`src/rtl/toy_fetch_realign.sv`:
```
// Realigns 32-bit fetch words into RV32IC instructions (16/32-bit, including
// 32-bit instructions that straddle two words) for the fetch stage.
module toy_fetch_realign #(
  parameter int DEPTH = 8
) (
  input  logic                     clk,
  input  logic                     rst_n,
  input  logic                     clear,
  input  logic                     clear_half,
  input  logic                     req_vld,
  output logic                     req_rdy,
  input  logic [31:0]              req_pld,
  output logic                     ack_vld,
  input  logic                     ack_rdy,
  output logic [31:0]              ack_pld,
  output logic                     ack_len,
  output logic [$clog2(DEPTH):0]   count
);

  localparam int AW = $clog2(DEPTH);
  localparam logic [AW:0] DEPTH_C = (AW+1)'(DEPTH);
  localparam logic [AW:0] TWO_C   = (AW+1)'(2);

  logic [31:0]   mem_q [DEPTH];
  logic [AW-1:0] wr_ptr_q, wr_ptr_d;
  logic [AW-1:0] rd_ptr_q, rd_ptr_d;
  logic [AW-1:0] rd_nxt;
  logic [AW:0]   count_q, count_d;
  logic          rd_half_q, rd_half_d;

  logic [31:0] head, nxt;
  logic [15:0] p0;
  logic        is32, ready, push, pop, take;

  always_comb begin
    rd_nxt = rd_ptr_q + AW'(1);
    head   = mem_q[rd_ptr_q];
    nxt    = mem_q[rd_nxt];
    p0     = rd_half_q ? head[31:16] : head[15:0];
    is32   = (p0[1:0] == 2'b11);
    // A straddling 32-bit instruction needs its second word already buffered.
    ready  = (count_q != '0) && (!(is32 && rd_half_q) || (count_q >= TWO_C));
  end

  assign req_rdy = (count_q < DEPTH_C);
  assign push    = req_vld && req_rdy;
  assign ack_vld = ready && !clear;
  assign take    = ack_vld && ack_rdy;
  assign pop     = take && (is32 || rd_half_q);
  assign count   = count_q;

  always_comb begin
    ack_pld = 32'h0;
    ack_len = 1'b0;
    if (ack_vld) begin
      ack_len = is32;
      if (!is32)         ack_pld = {16'h0, p0};
      else if (rd_half_q) ack_pld = {nxt[15:0], head[31:16]};
      else               ack_pld = head;
    end
  end

  always_comb begin
    wr_ptr_d  = wr_ptr_q;
    rd_ptr_d  = rd_ptr_q;
    count_d   = count_q;
    rd_half_d = rd_half_q;
    if (clear) begin
      wr_ptr_d  = '0;
      rd_ptr_d  = '0;
      count_d   = '0;
      rd_half_d = clear_half;
    end else begin
      if (push) wr_ptr_d = wr_ptr_q + AW'(1);
      if (pop)  rd_ptr_d = rd_nxt;
      count_d = count_q + (AW+1)'(push) - (AW+1)'(pop);
      // Only 16-bit parcels move the halfword pointer; 32-bit keeps parity.
      if (take && !is32) rd_half_d = !rd_half_q;
    end
  end

  always_ff @(posedge clk or negedge rst_n) begin
    if (!rst_n) begin
      wr_ptr_q  <= '0;
      rd_ptr_q  <= '0;
      count_q   <= '0;
      rd_half_q <= 1'b0;
    end else begin
      wr_ptr_q  <= wr_ptr_d;
      rd_ptr_q  <= rd_ptr_d;
      count_q   <= count_d;
      rd_half_q <= rd_half_d;
    end
  end

  always_ff @(posedge clk) begin
    if (push && !clear) mem_q[wr_ptr_q] <= req_pld;
  end

endmodule

```
`config.mk`:
```
export PLATFORM = asap7
export DESIGN_NAME = toy_fetch_realign
export DESIGN_NICKNAME = d
export VERILOG_FILES = /design/src/rtl/toy_fetch_realign.sv
export SDC_FILE = /design/constraint.sdc
export NUM_CORES = 1
export LEC_CHECK = 0
export BUFFER_PORTS_ARGS = -buffer_cell BUFx2_ASAP7_75t_R
export CORE_UTILIZATION = 50
export CORNER = BC
export CTS_CLUSTER_SIZE = 40
export DETAILED_ROUTE_END_ITERATION = 10
export PLACE_DENSITY = 0.77
export SLEW_MARGIN = 20
export SYNTH_ARGS = -nofsm -noshare
export SYNTH_HDL_FRONTEND = slang
export SYNTH_SLANG_ARGS = --single-unit
```
`constraint.sdc`:
```
# times in ps, capacitances in fF
create_clock -name clk -period 360 [get_ports clk]
set_clock_uncertainty 10 [all_clocks]
set_input_delay 72 -clock clk [delete_from_list [all_inputs] [get_ports clk]]
set_output_delay 72 -clock clk [all_outputs]
set_load 1 [all_outputs]
```
# == After elaboration in Yosys (flattened, before gate mapping) ==
# Memory sizes are Yosys's and may differ from the RTL's.
# Cells that the tools add are included.
# classes
addsub,4
n_lt_le_gt_ge,2
n_eq_ne,1
mux,14
n_reduce_logical,18
# op_table
cell,n
32-bit two-way mux,3
16-bit two-way mux,1
3-bit two-way mux,4
1-bit logical AND,8
3-bit by 1-bit adder with 3-bit output (second input constant),2
2-bit nonzero test,3
1-bit two-way mux,5
4-bit by 1-bit adder with 4-bit output,1
4-bit by 2-bit greater-or-equal comparator with 1-bit output (second input constant),1
1-bit zero test,4
4-bit less-than comparator (second input constant),1
4-bit two-way mux,1
4-bit nonzero test,1
4-bit by 1-bit subtractor with 4-bit output,1
2-bit == test (second input constant),1
1-bit logical OR,2
# totals
reg_bits,11
ramBits,256
in_bits,38
wordCells,44
n_memories,1
# mem_list
memory,depth,width,read_ports,rd_ports_with_merged_regs,wr,line,text
mem_q,8,32,2,0,1,24,logic [31:0] mem_q [DEPTH];

# == Longest topological paths before layout ==
# Gate-level depths: netlist of the first run.
# An unclocked memory read counts as a cell.
# depth
ltp_word,12
mapped_depth,13
ltp_nobuf,11

# == Worst setup path after synthesis of the first run ==
# No wires, ideal clock.
# synth_path
path_type,register -> register
start,register rd_ptr_q[2]
end,register count_q[2] (netlist: count[2])
setup_time_ps,14.7
t_arrival_ps,292.5
slack_ps,42.8
stages_incl_launch_ff,14
path_buffers,2
period_less_slack_ps,317.2
path_cell_list,DFFASRHQNx1 > BUFx3 > INVx1 > BUFx3 > OA211x2 > OR3x1 > AO21x1 > AO21x1 > AND3x1 > OAI21x1 > FAx1 > XNOR2x2 > XNOR2x2 > AND2x2
# synth_via
elab_chain_cells,12
# synth_rtl
item,line,text
start: declaration,26,"logic [AW-1:0] rd_ptr_q, rd_ptr_d;"
start signal: assignment,90,rd_ptr_q <= rd_ptr_d;
memory read 8 x 32 bit *,-,
16-bit two-way mux *,39,p0 = rd_half_q ? head[31:16] : head[15:0];
2-bit == test *,40,is32 = (p0[1:0] == 2'b11);
1-bit logical AND,42,ready = (count_q != '0) && (!(is32 && rd_half_q) || (count_q >= TWO_C));
1-bit zero test,42,
1-bit logical OR,42,
1-bit logical AND,42,
1-bit logical AND,47,assign ack_vld = ready && !clear;
1-bit logical AND,48,assign take = ack_vld && ack_rdy;
1-bit logical AND *,49,assign pop = take && (is32 || rd_half_q);
4-bit by 1-bit subtractor with 4-bit output *,76,count_d = count_q + (AW+1)'(push) - (AW+1)'(pop);
4-bit two-way mux *,68,if (clear) begin
named net count_d[2],28,"logic [AW:0] count_q, count_d;"
end signal: assignment,91,count_q <= count_d;
end: declaration,28,
# Mark *: on every way through the listed nets, which the timed path passes. The rest lies on a longest branch.
# A chain may end at the register's enable or synchronous reset.

# == Worst setup path after layout of the first run ==
# layout_path
start,register rd_ptr_q[1]
end,output port ack_pld[25]
# layout_via
elab_chain_cells,9
# layout_rtl
item,line,text
memory read 8 x 32 bit *,-,
16-bit two-way mux,39,
2-bit == test,40,
1-bit logical AND,42,
1-bit zero test,42,
1-bit logical OR,42,
1-bit logical AND,42,
1-bit logical AND,47,
32-bit two-way mux *,55,if (ack_vld) begin
end: declaration,15,"output logic [31:0] ack_pld,"
# Mark *: on every way between the ends. The rest lies on a longest branch, timed or not.

==> run metrics, run 1 <==
status=finished with violations; failing checks=setup timing; Worst Setup SP=rd_ptr_q[1]$_DFFE_PN0P_; Chip Width=between 20 and 25 µm; area delta synth->final=10.6%; I/O pins=77; Die Area=about 480 µm²; Clock Sinks=between 200 and 300; RSZ-0062 raised after global routing=yes; drt wl/cell=between 2 and 3 µm; Initial Util=50.5%; CP Launch Type=flip-flop; Hold WC Path Type=in2reg; Flop pwr share=between 40% and 50%; Via Count=14500; number of global-route vias before repair=around 13000; CTS Root Cell=BUFx4; synth top area cells=DFFHQNx1 (38%), AO21x1 (13%), NOR2x1 (10%); Post-DP HPWL=slightly below 3000 µm; CP peak stage delay=around 46 ps; post-synthesis cell area=~200 µm²; clock power share=about a quarter; WHS=between 6 and 7 ps; routability cong.=just under 0.6; Cell variety after synth=29; Worst Setup End Kind=output pin; H-tree depth=1; Buf+Inv Stages, Crit Path=3; Seq cells post-synth=around 270; Die Height=approximately 22 µm; crit-path cells=BUFx6f -> BUFx4 -> OA211x2 -> OR3x1 -> AO21x2 -> OA21x2 -> AND3x4 -> OA21x2 -> BUFx3; # setup viols final=34; Gate power share=33.5%; Routed Wire Length=about 4700 µm; Leak=152 nW; f_max=2490 MHz; syn_area_per_cell=0.122 µm²; final hold violations=0; worst rel slew slack=between 60 and 70%; Std-Cell Core Area=390 µm²; cell taking the most area after synthesis=DFFHQNx1; crit-path leading delay family=compound AO/OA/AOI/OAI gates; CTS tree=built; setup ws final=-41.4 ps; Worst-Skew Late Latency=approximately 78 ps; TritonCTS buffer count=30; power per cell area=18300 nW/µm²; predominant post-synthesis flop cell=DFFHQNx1; Hold Startpoint=req_pld[22]; DR DRC count=0; yosys warns=1; largest net degree at the start of global routing=47; FP Rows=73; worst path arrival time=roughly 320 ps; share of layout cells above drive strength 1=29.5%; CP most frequent cell=OA21x2; DR pass1 iterations=4; GRT Total Usage=about an eighth; worst-margin pin slew=about 120 ps; Final Max Slew Viols=0; first-pass GRT wire length=between 7000 and 8000 µm; min cycle time layout=between 400 and 500 ps; final std cells w/o fill=around 1800; Crit path required time=between 200 and 300 ps; sequential element share of the synthesized area=40.1%; crit share post-route=112%; Worst path slowest cell=DFFASRHQNx1; n_diodes=0; maximum root-to-sink buffer count=3; CP max FO=8; Via density=approximately 7.9; switching share of power=about 30%; WS Path Type=reg2out; Async SR Flop Fraction=about 4%; cells after synthesis=1607; R2R Path Start=rd_ptr_q[1]$_DFFE_PN0P_; register clock-pin slew on the reported worst setup and hold paths=approximately 13 ps; initial drt markers=a little over 400; NumNets Final=between 1500 and 2000; max cap viols=0; grt total ovfl=0; VDD IR-drop max=roughly 5.4 mV; Net Sw Power=around 0.0012 W; internal power consumption=around 0.0028 W; Routed Antenna Nets=0; commonest non-fill, non-tap cell in the layout=AO21x1; IO Port Bufs=76; Synth top area share=37.9%; most frequent cells in the layout=AO21x1 (281), DFFHQNx1 (256), NOR2x1 (231); placed cell count=1754
cell families (layout without fill, tap and decap cells):
| family | Yosys count | after routing | synth area share (%) |
|---|---|---|---|
| AOI/OAI and AO/OA | 517 | 517 | 26.4 |
| xor gates and xnor gates | 6 | 6 | 0.489 |
| adders and majority gates | 1 | 1 | 0.104 |
| buffers and inverters | 254 | 335 | 7.86 |
| DFF | 267 | 267 | 40.1 |
| other | 1 | 11 | 0.0222 |
| and+or+nand+nor | 561 | 562 | 25.0 |
path summary, 6_finish.rpt:
kind / to / cells past startpoint / slack [ps]
worst max-delay path: ack_pld[25] / 9 / -41
worst min-delay path: mem_q[1][22]$_DFFE_PP_ / 2 / 6
worst max register to register: count[2]$_DFF_PN0_ / 14 / 18
worst min register to register: mem_q[7][22]$_DFFE_PP_ / 2 / 35
max in group asynchronous: wr_ptr_q[2]$_DFFE_PN0P_ / 3 / 315
min in group asynchronous: rd_ptr_q[2]$_DFFE_PN0P_ / 3 / 10
area by class of cell:
type	instances	area, µm²
repair buffers	159	17.3
clock buffers	49	7.74
fillers	1964	172
multi-input cells	1086	103
repair inverters	1	0.0875
tie cells	11	0.481
flip-flops and latches	267	78.8
inverters	124	5.58
clock inverters	2	0.146
well taps	146	4.26
cells in the mapped netlist, drive strengths merged, types with 5 or more instances:
master     number
AO21          282
DFFHQN        256
NOR2          231
OA211         164
NAND2         162
BUF           130
INV           124
OR3            61
AND3           45
AND2           43
OA21           43
OR2            15
DFFASRHQN      11
OAI21          11
XNOR2           6
AOI21           5
timing repair:
action	4_1_cts	5_1_grt
hold endpoints to repair	11	1
resized for setup	101	8
endpoints found under the setup margin	34	34
pin swaps	15	6
hold buffers	2	1
cloned	13	0
setup buffers	24	3
power by group through the flow:
| stage | registers [W] | logic (W) | clock network [W] |
|---|---|---|---|
| after floorplan | 0.00171 | 0.00106 | 0 |
| after global placement | 0.00172 | 0.00121 | 0 |
| after detailed placement | 0.00172 | 0.00121 | 0 |
| after CTS | 0.00169 | 0.00132 | 0.000953 |
| after global routing | 0.00170 | 0.00138 | 0.000990 |
| final | 0.00169 | 0.00133 | 0.000952 |
worst register-to-register path, stage delays in order, from the launching register on:
cell	delay (ps)
DFFASRHQNx1	46
BUFx6f	20
BUFx12f	16
AND2x4	16
AO33x2	29
OA21x2	20
BUFx3	13
BUFx3	13
AOI21x1	20
AND3x1	30
OAI21x1	12
FAx1	21
XNOR2x2	29
XNOR2x2	20
AND2x2	14
state kept, by name, summed over array words and instances (netlist names):
name	count
rd_ptr_q	3
mem_q	256
rd_half_q	1
wr_ptr_q	3
count	4
through the flow:
| step | util, % | cell area (µm²) | total power [W] | TNS (ps) | worst slack [ps] |
|---|---|---|---|---|---|
| 2_1_floorplan | - | 197 | 0.00276 | 0 | 42.8 |
| 5_1_grt | 55.9 | 218 | 0.00407 | -1395 | -50.1 |
| 3_3_place_gp | 52.0 | 202 | 0.00293 | 0 | 25.1 |
| 3_5_place_dp | 52.0 | 202 | 0.00294 | 0 | 22.0 |
| 4_1_cts | 55.9 | 218 | 0.00397 | -1138 | -40.0 |
| 6_report | 55.9 | 218 | 0.00397 | -1129 | -41.4 |
per-layer routing:
| layer | track usage (%) | wire length, µm | up-vias |
|---|---|---|---|
| M1 | - | - | 5540 |
| M2 | 27.4 | 1710 | 7890 |
| M3 | 23.6 | 2260 | 999 |
| M4 | 3.49 | 613 | 115 |
| M5 | 2.45 | 135 | 2 |
| M6 | 0 | 3 | 0 |
| M7 | 0 | 0 | - |
(Power assumes the default switching activity.)
==> run 2: changes to the inputs <==
- RECOVER_POWER: unset -> 25
- SKIP_CTS_REPAIR_TIMING: unset -> 1
==> run metrics, run 2 (synthesis gave the netlist of run 1 again) <==
status=finished with violations (unchanged); failing checks=setup timing (unchanged); Routed Antenna Nets=0 (unchanged); Leak=150 nW (was 152 nW); most frequent cells in the layout=AO21x1 (281), DFFHQNx1 (256), NOR2x1 (231) (unchanged); busiest grt layer=M2 (unchanged); M2 global-route usage=26.5% (was 27.4%); crit share post-route=113% (was 112%); Die Area=477 µm² (unchanged); Crit path required time=278 ps (about the same); DR pass1 iterations=6 (was 4); Worst-Skew Late Latency=77 ps (was 78 ps); M3 wire len=2220 µm (was 2260 µm); area of the multi-input gates=104 µm² (was 103 µm²); I/O pins=77 (unchanged); max cap viols=0 (unchanged); WS Path Type=reg2out (unchanged); Clock Sinks=267 (unchanged); worst-margin pin slew=185 ps (was 115 ps); CP Capture Point=ack_pld[24] (was ack_pld[25]); Chip Width=21.8 µm (unchanged); Post-DP HPWL=2930 µm (unchanged); FF-to-FF path depth=12 (was 14); drt wl/cell=2.53 µm (was 2.56 µm); setup tns final=-1338 ps (was -1129 ps); CTS Root Cell=BUFx4 (unchanged); Std-Cell Core Area=390 µm² (unchanged); n_diodes=0 (unchanged); Reg2Reg Setup Slack=26 ps (was 18 ps); routability cong.=0.579 (unchanged); Worst Setup SP=rd_ptr_q[2]$_DFFE_PN0P_ (was rd_ptr_q[1]$_DFFE_PN0P_); largest net degree at the start of global routing=78 (was 47); Worst Setup End Kind=output pin (unchanged); DRT M2 WL=1730 µm (was 1710 µm); Initial Util=50.5% (unchanged); DR WL M4=573 µm (was 613 µm); worst path arrival time=324 ps (was 319 ps); GR M3 Demand/Resource=21.9% (was 23.6%); # setup viols final=34 (unchanged); Biggest register=mem_q (unchanged); Critical R2R Capture=count[2]$_DFF_PN0_ (unchanged); worst rel slew slack=42.1% (was 64.0%); IO Port Bufs=76 (unchanged); DR DRC count=0 (unchanged); Hold WC Path Type=in2reg (unchanged); GRT Total Usage=10.9% (was 11.7%); min cycle time layout=406 ps (was 401 ps); NumNets Final=1713 (was 1719); Via density=7.83 (was 7.88); R2R Path Start=rd_ptr_q[2]$_DFFE_PN0P_ (was rd_ptr_q[1]$_DFFE_PN0P_); final hold violations=0 (unchanged); Final Max Slew Viols=0 (unchanged); setup ws final=-46.1 ps (was -41.4 ps); M4 global-route usage=2.60% (was 3.49%); Die Height=21.8 µm (unchanged); initial drt markers=342 (was 411); register clock-pin slew on the reported worst setup and hold paths=14 ps (was 13 ps); max FFs per register=256 (unchanged); final std cells w/o fill=1839 (was 1845); CP Launch Type=flip-flop (unchanged); power per cell area=18300 nW/µm² (about the same); maximum root-to-sink buffer count=3 (unchanged); Routed Wire Length=4650 µm (was 4730 µm); VDD IR-drop max=5.59 mV (was 5.37 mV); Placed Area=202 µm² (unchanged); f_max=2460 MHz (was 2490 MHz); H-tree depth=1 (unchanged); fillcell total=1991 (was 1964); area delta synth->final=10.3% (was 10.6%); register area=78.8 µm² (unchanged); number of global-route vias before repair=12600 (was 13100); RSZ-0062 raised after global routing=yes (unchanged); share of layout cells above drive strength 1=29.2% (was 29.5%); grt total ovfl=0 (unchanged); CTS tree=built (unchanged); commonest non-fill, non-tap cell in the layout=AO21x1 (unchanged); post-route cell area=217 µm² (was 218 µm²); first-pass GRT wire length=6780 µm (was 7170 µm); FP Rows=73 (unchanged); Via Count=14400 (was 14500); placed cell count=1754 (unchanged); CP max FO=11 (was 8); TritonCTS buffer count=30 (unchanged)
## run 2: changes by cell type in the layout (fill, tap and decap cells not counted), sizes merged
cell,before,now
BUF,208,202
## run 2: final cells by class
class                           instances  share of cell area [%]
Clock inverter                          2                  0.0672
Tap cell                              146                    1.96
Inverter                              124                    2.56
Multi-Input combinational cell       1086                    47.7
Tie cell                               11                   0.222
Timing Repair Buffer                  153                    7.58
Clock buffer                           49                    3.57
Timing Repair inverter                  1                  0.0269
Sequential cell                       267                    36.3
## run 2: worst min-delay path by stage
stage                                start                       to  depth (start not counted)
floorplan           mem_q[7][22]$_DFFE_PP_   mem_q[7][22]$_DFFE_PP_                          2
global placement    mem_q[7][22]$_DFFE_PP_   mem_q[7][22]$_DFFE_PP_                          2
detailed placement  mem_q[7][22]$_DFFE_PP_   mem_q[7][22]$_DFFE_PP_                          2
CTS                                  rst_n  rd_ptr_q[0]$_DFFE_PN0P_                          1
global route                    req_pld[2]    mem_q[3][2]$_DFFE_PP_                          2
finish                         req_pld[23]   mem_q[0][23]$_DFFE_PP_                          2
## run 2: where the power goes
part / switching, W / total, W / internal, W
sequential: 0.000199 / 0.00169 / 0.00149
combinational: 0.000577 / 0.00133 / 0.000756
clock: 0.000408 / 0.000951 / 0.000543
## run 2: through the flow
step / setup WS [ps] / util (%) / total power [W] / hold slack, ps
finish: -46.1 / 55.7 / 0.00398 / 5.25
detailed placement: 22.0 / 52.0 / 0.00294 / 34.8
CTS: -59.3 / 54.0 / 0.00386 / -14.1
floorplan: 42.8 / - / 0.00276 / 33.4
global placement: 25.1 / 52.0 / 0.00293 / 34.5
global route: -52.6 / 55.7 / 0.00408 / 1.31
## run 2: critical path: stages, from the launching register on
cell and delay (ps):
DFFASRHQNx1 52, INVx2 21, AND2x4 21, AO33x2 30
OA21x2 21, AOI221x1 15, BUFx6f 18, AND3x4 26
OA21x2 20, BUFx3 13
## run 2: metal layers
layer | part of all wire [%] | up-vias
M1 | - | 5528
M2 | 37 | 7798
M3 | 48 | 971
M4 | 12 | 104
M5 | 2.8 | 0
M6 | 0 | 0
M7 | 0 | -
==> run 3: changes to the inputs <==
- MAX_ROUTING_LAYER: unset -> M5
==> run metrics, run 3 (synthesis gave the netlist of run 1 again) <==
failing checks=setup timing (unchanged); commonest non-fill, non-tap cell in the layout=AO21x1 (unchanged); Hold WC Path Type=in2reg (unchanged); Routed Wire Length=4590 µm (was 4650 µm); final hold violations=0 (unchanged); Initial Util=50.5% (unchanged); max cap viols=0 (unchanged); Post-DP HPWL=2860 µm (was 2930 µm); most frequent cells in the layout=AO21x1 (281), DFFHQNx1 (256), NOR2x1 (231) (unchanged); n_diodes=0 (unchanged); CP max FO=48 (was 11); CP Launch Type=flip-flop (unchanged); share of layout cells above drive strength 1=29.4% (was 29.2%); placed cell count=1751 (was 1754); NumNets Final=1718 (was 1713); CTS Root Cell=BUFx4 (unchanged); H-tree depth=1 (unchanged); f_max=2350 MHz (was 2460 MHz); power per cell area=18100 nW/µm² (was 18300 nW/µm²); FP Rows=73 (unchanged); setup tns final=-1775 ps (was -1338 ps); setup ws final=-64.9 ps (was -46.1 ps); first-pass GRT wire length=6660 µm (was 6780 µm); routability cong.=0.652 (was 0.579); Final Max Slew Viols=0 (unchanged); DR DRC count=0 (unchanged); Die Height=21.8 µm (unchanged); Crit path required time=278 ps (about the same); register clock-pin slew on the reported worst setup and hold paths=13 ps (was 14 ps); WS Path Type=reg2out (unchanged); initial drt markers=438 (was 342); Biggest register=mem_q (unchanged); internal power consumption=0.00276 W (was 0.00279 W); I/O pins=77 (unchanged); GRT Total Usage=14.0% (was 10.9%); Net Sw Power=0.00117 W (was 0.00118 W); RSZ-0062 raised after global routing=yes (unchanged); Worst Setup End Kind=output pin (unchanged); status=finished with violations (unchanged); Placed Area=202 µm² (about the same); VDD IR-drop max=4.37 mV (was 5.59 mV); Die Area=477 µm² (unchanged); worst-margin pin slew=186 ps (was 185 ps); DR pass1 iterations=4 (was 6); Std-Cell Core Area=390 µm² (unchanged); max FFs per register=256 (unchanged); number of global-route vias before repair=12600 (about the same); area delta synth->final=10.3% (about the same); largest net degree at the start of global routing=61 (was 78); Chip Width=21.8 µm (unchanged); clock power share=23.9% (about the same); Gate power share=33.2% (was 33.5%); CTS tree=built (unchanged); post-route cell area=217 µm² (about the same); TritonCTS buffer count=30 (unchanged); Routed Antenna Nets=0 (unchanged); final std cells w/o fill=1848 (was 1839); worst path arrival time=343 ps (was 324 ps); Via density=7.88 (was 7.83); # setup viols final=34 (unchanged); Via Count=14600 (was 14400); Flop pwr share=43.0% (was 42.6%); Clock Sinks=267 (unchanged); crit share post-route=118% (was 113%); worst rel slew slack=41.9% (was 42.1%); pre-CTS setup slack=21.8 ps (was 22.0 ps); fillcell total=1974 (was 1991); grt total ovfl=0 (unchanged); Worst-Skew Late Latency=77 ps (about the same); maximum root-to-sink buffer count=3 (unchanged); switching share of power=29.7% (was 29.8%); drt wl/cell=2.48 µm (was 2.53 µm); IO Port Bufs=76 (unchanged); Leak=151 nW (was 150 nW); min cycle time layout=425 ps (was 406 ps)
==> run 3: worst max-delay path, stage by stage, from the launching register on <==
cell and delay, ps:
DFFASRHQNx1 54, BUFx6f 21, BUFx12f 14, BUFx16f 18, BUFx12f 27, OA211x2 30
OR3x1 23, AND3x1 14, AO21x1 15, AND2x2 14, BUFx3 12
==> run 3: metrics by stage <==
stage	hold WS, ps	power (W)	utilization [%]
after floorplan	33.4	0.00276	-
after global placement	34.5	0.00293	51.9
after detailed placement	34.6	0.00294	51.9
after CTS	-14.8	0.00385	54.0
after global routing	-0.158	0.00403	55.7
final	4.80	0.00393	55.7
==> run 3: worst paths after layout <==
check / end / slack (ps) / cells past startpoint / from
min in group asynchronous: count[2]$_DFF_PN0_ / 12 / 3 / rst_n
hold / removal: rd_half_q$_DFFE_PN0P_ / 5 / 3 / clear_half
hold reg to reg: mem_q[7][22]$_DFFE_PP_ / 36 / 2 / mem_q[7][22]$_DFFE_PP_
max in group asynchronous: rd_ptr_q[2]$_DFFE_PN0P_ / 315 / 3 / rst_n
setup / recovery: ack_pld[12] / -65 / 10 / rd_ptr_q[1]$_DFFE_PN0P_
setup reg to reg: count[2]$_DFF_PN0_ / 16 / 13 / rd_ptr_q[1]$_DFFE_PN0P_
==> run 3: power groups by stage <==
| stage | Combinational (W) | Sequential [W] | Clock (W) |
|---|---|---|---|
| floorplan | 0.00106 | 0.00171 | 0 |
| global route | 0.00135 | 0.00170 | 0.000979 |
| detailed placement | 0.00122 | 0.00172 | 0 |
| finish | 0.00130 | 0.00169 | 0.000938 |
| CTS | 0.00122 | 0.00169 | 0.000940 |
| global placement | 0.00121 | 0.00172 | 0 |
==> run 3: layer usage <==
| metal | routed length [µm] | track usage (%) | up-vias |
|---|---|---|---|
| M1 | - | - | 5542 |
| M2 | 1730 | 26.0 | 7899 |
| M3 | 2150 | 21.5 | 993 |
| M4 | 564 | 2.50 | 119 |
| M5 | 143 | 2.39 | 0 |
| M6 | 0 | - | 0 |
| M7 | 0 | - | - |
==> run 3: cell type report <==
class                           instances  area (µm²)  area share, %
Tie cell                               11       0.481          0.222
Timing Repair Buffer                  159        17.0           7.81
Inverter                              124        5.50           2.53
Clock inverter                          2       0.146         0.0672
Tap cell                              146        4.26           1.96
Clock buffer                           53        7.76           3.57
Multi-Input combinational cell       1086         103           47.5
Sequential cell                       267        78.8           36.3
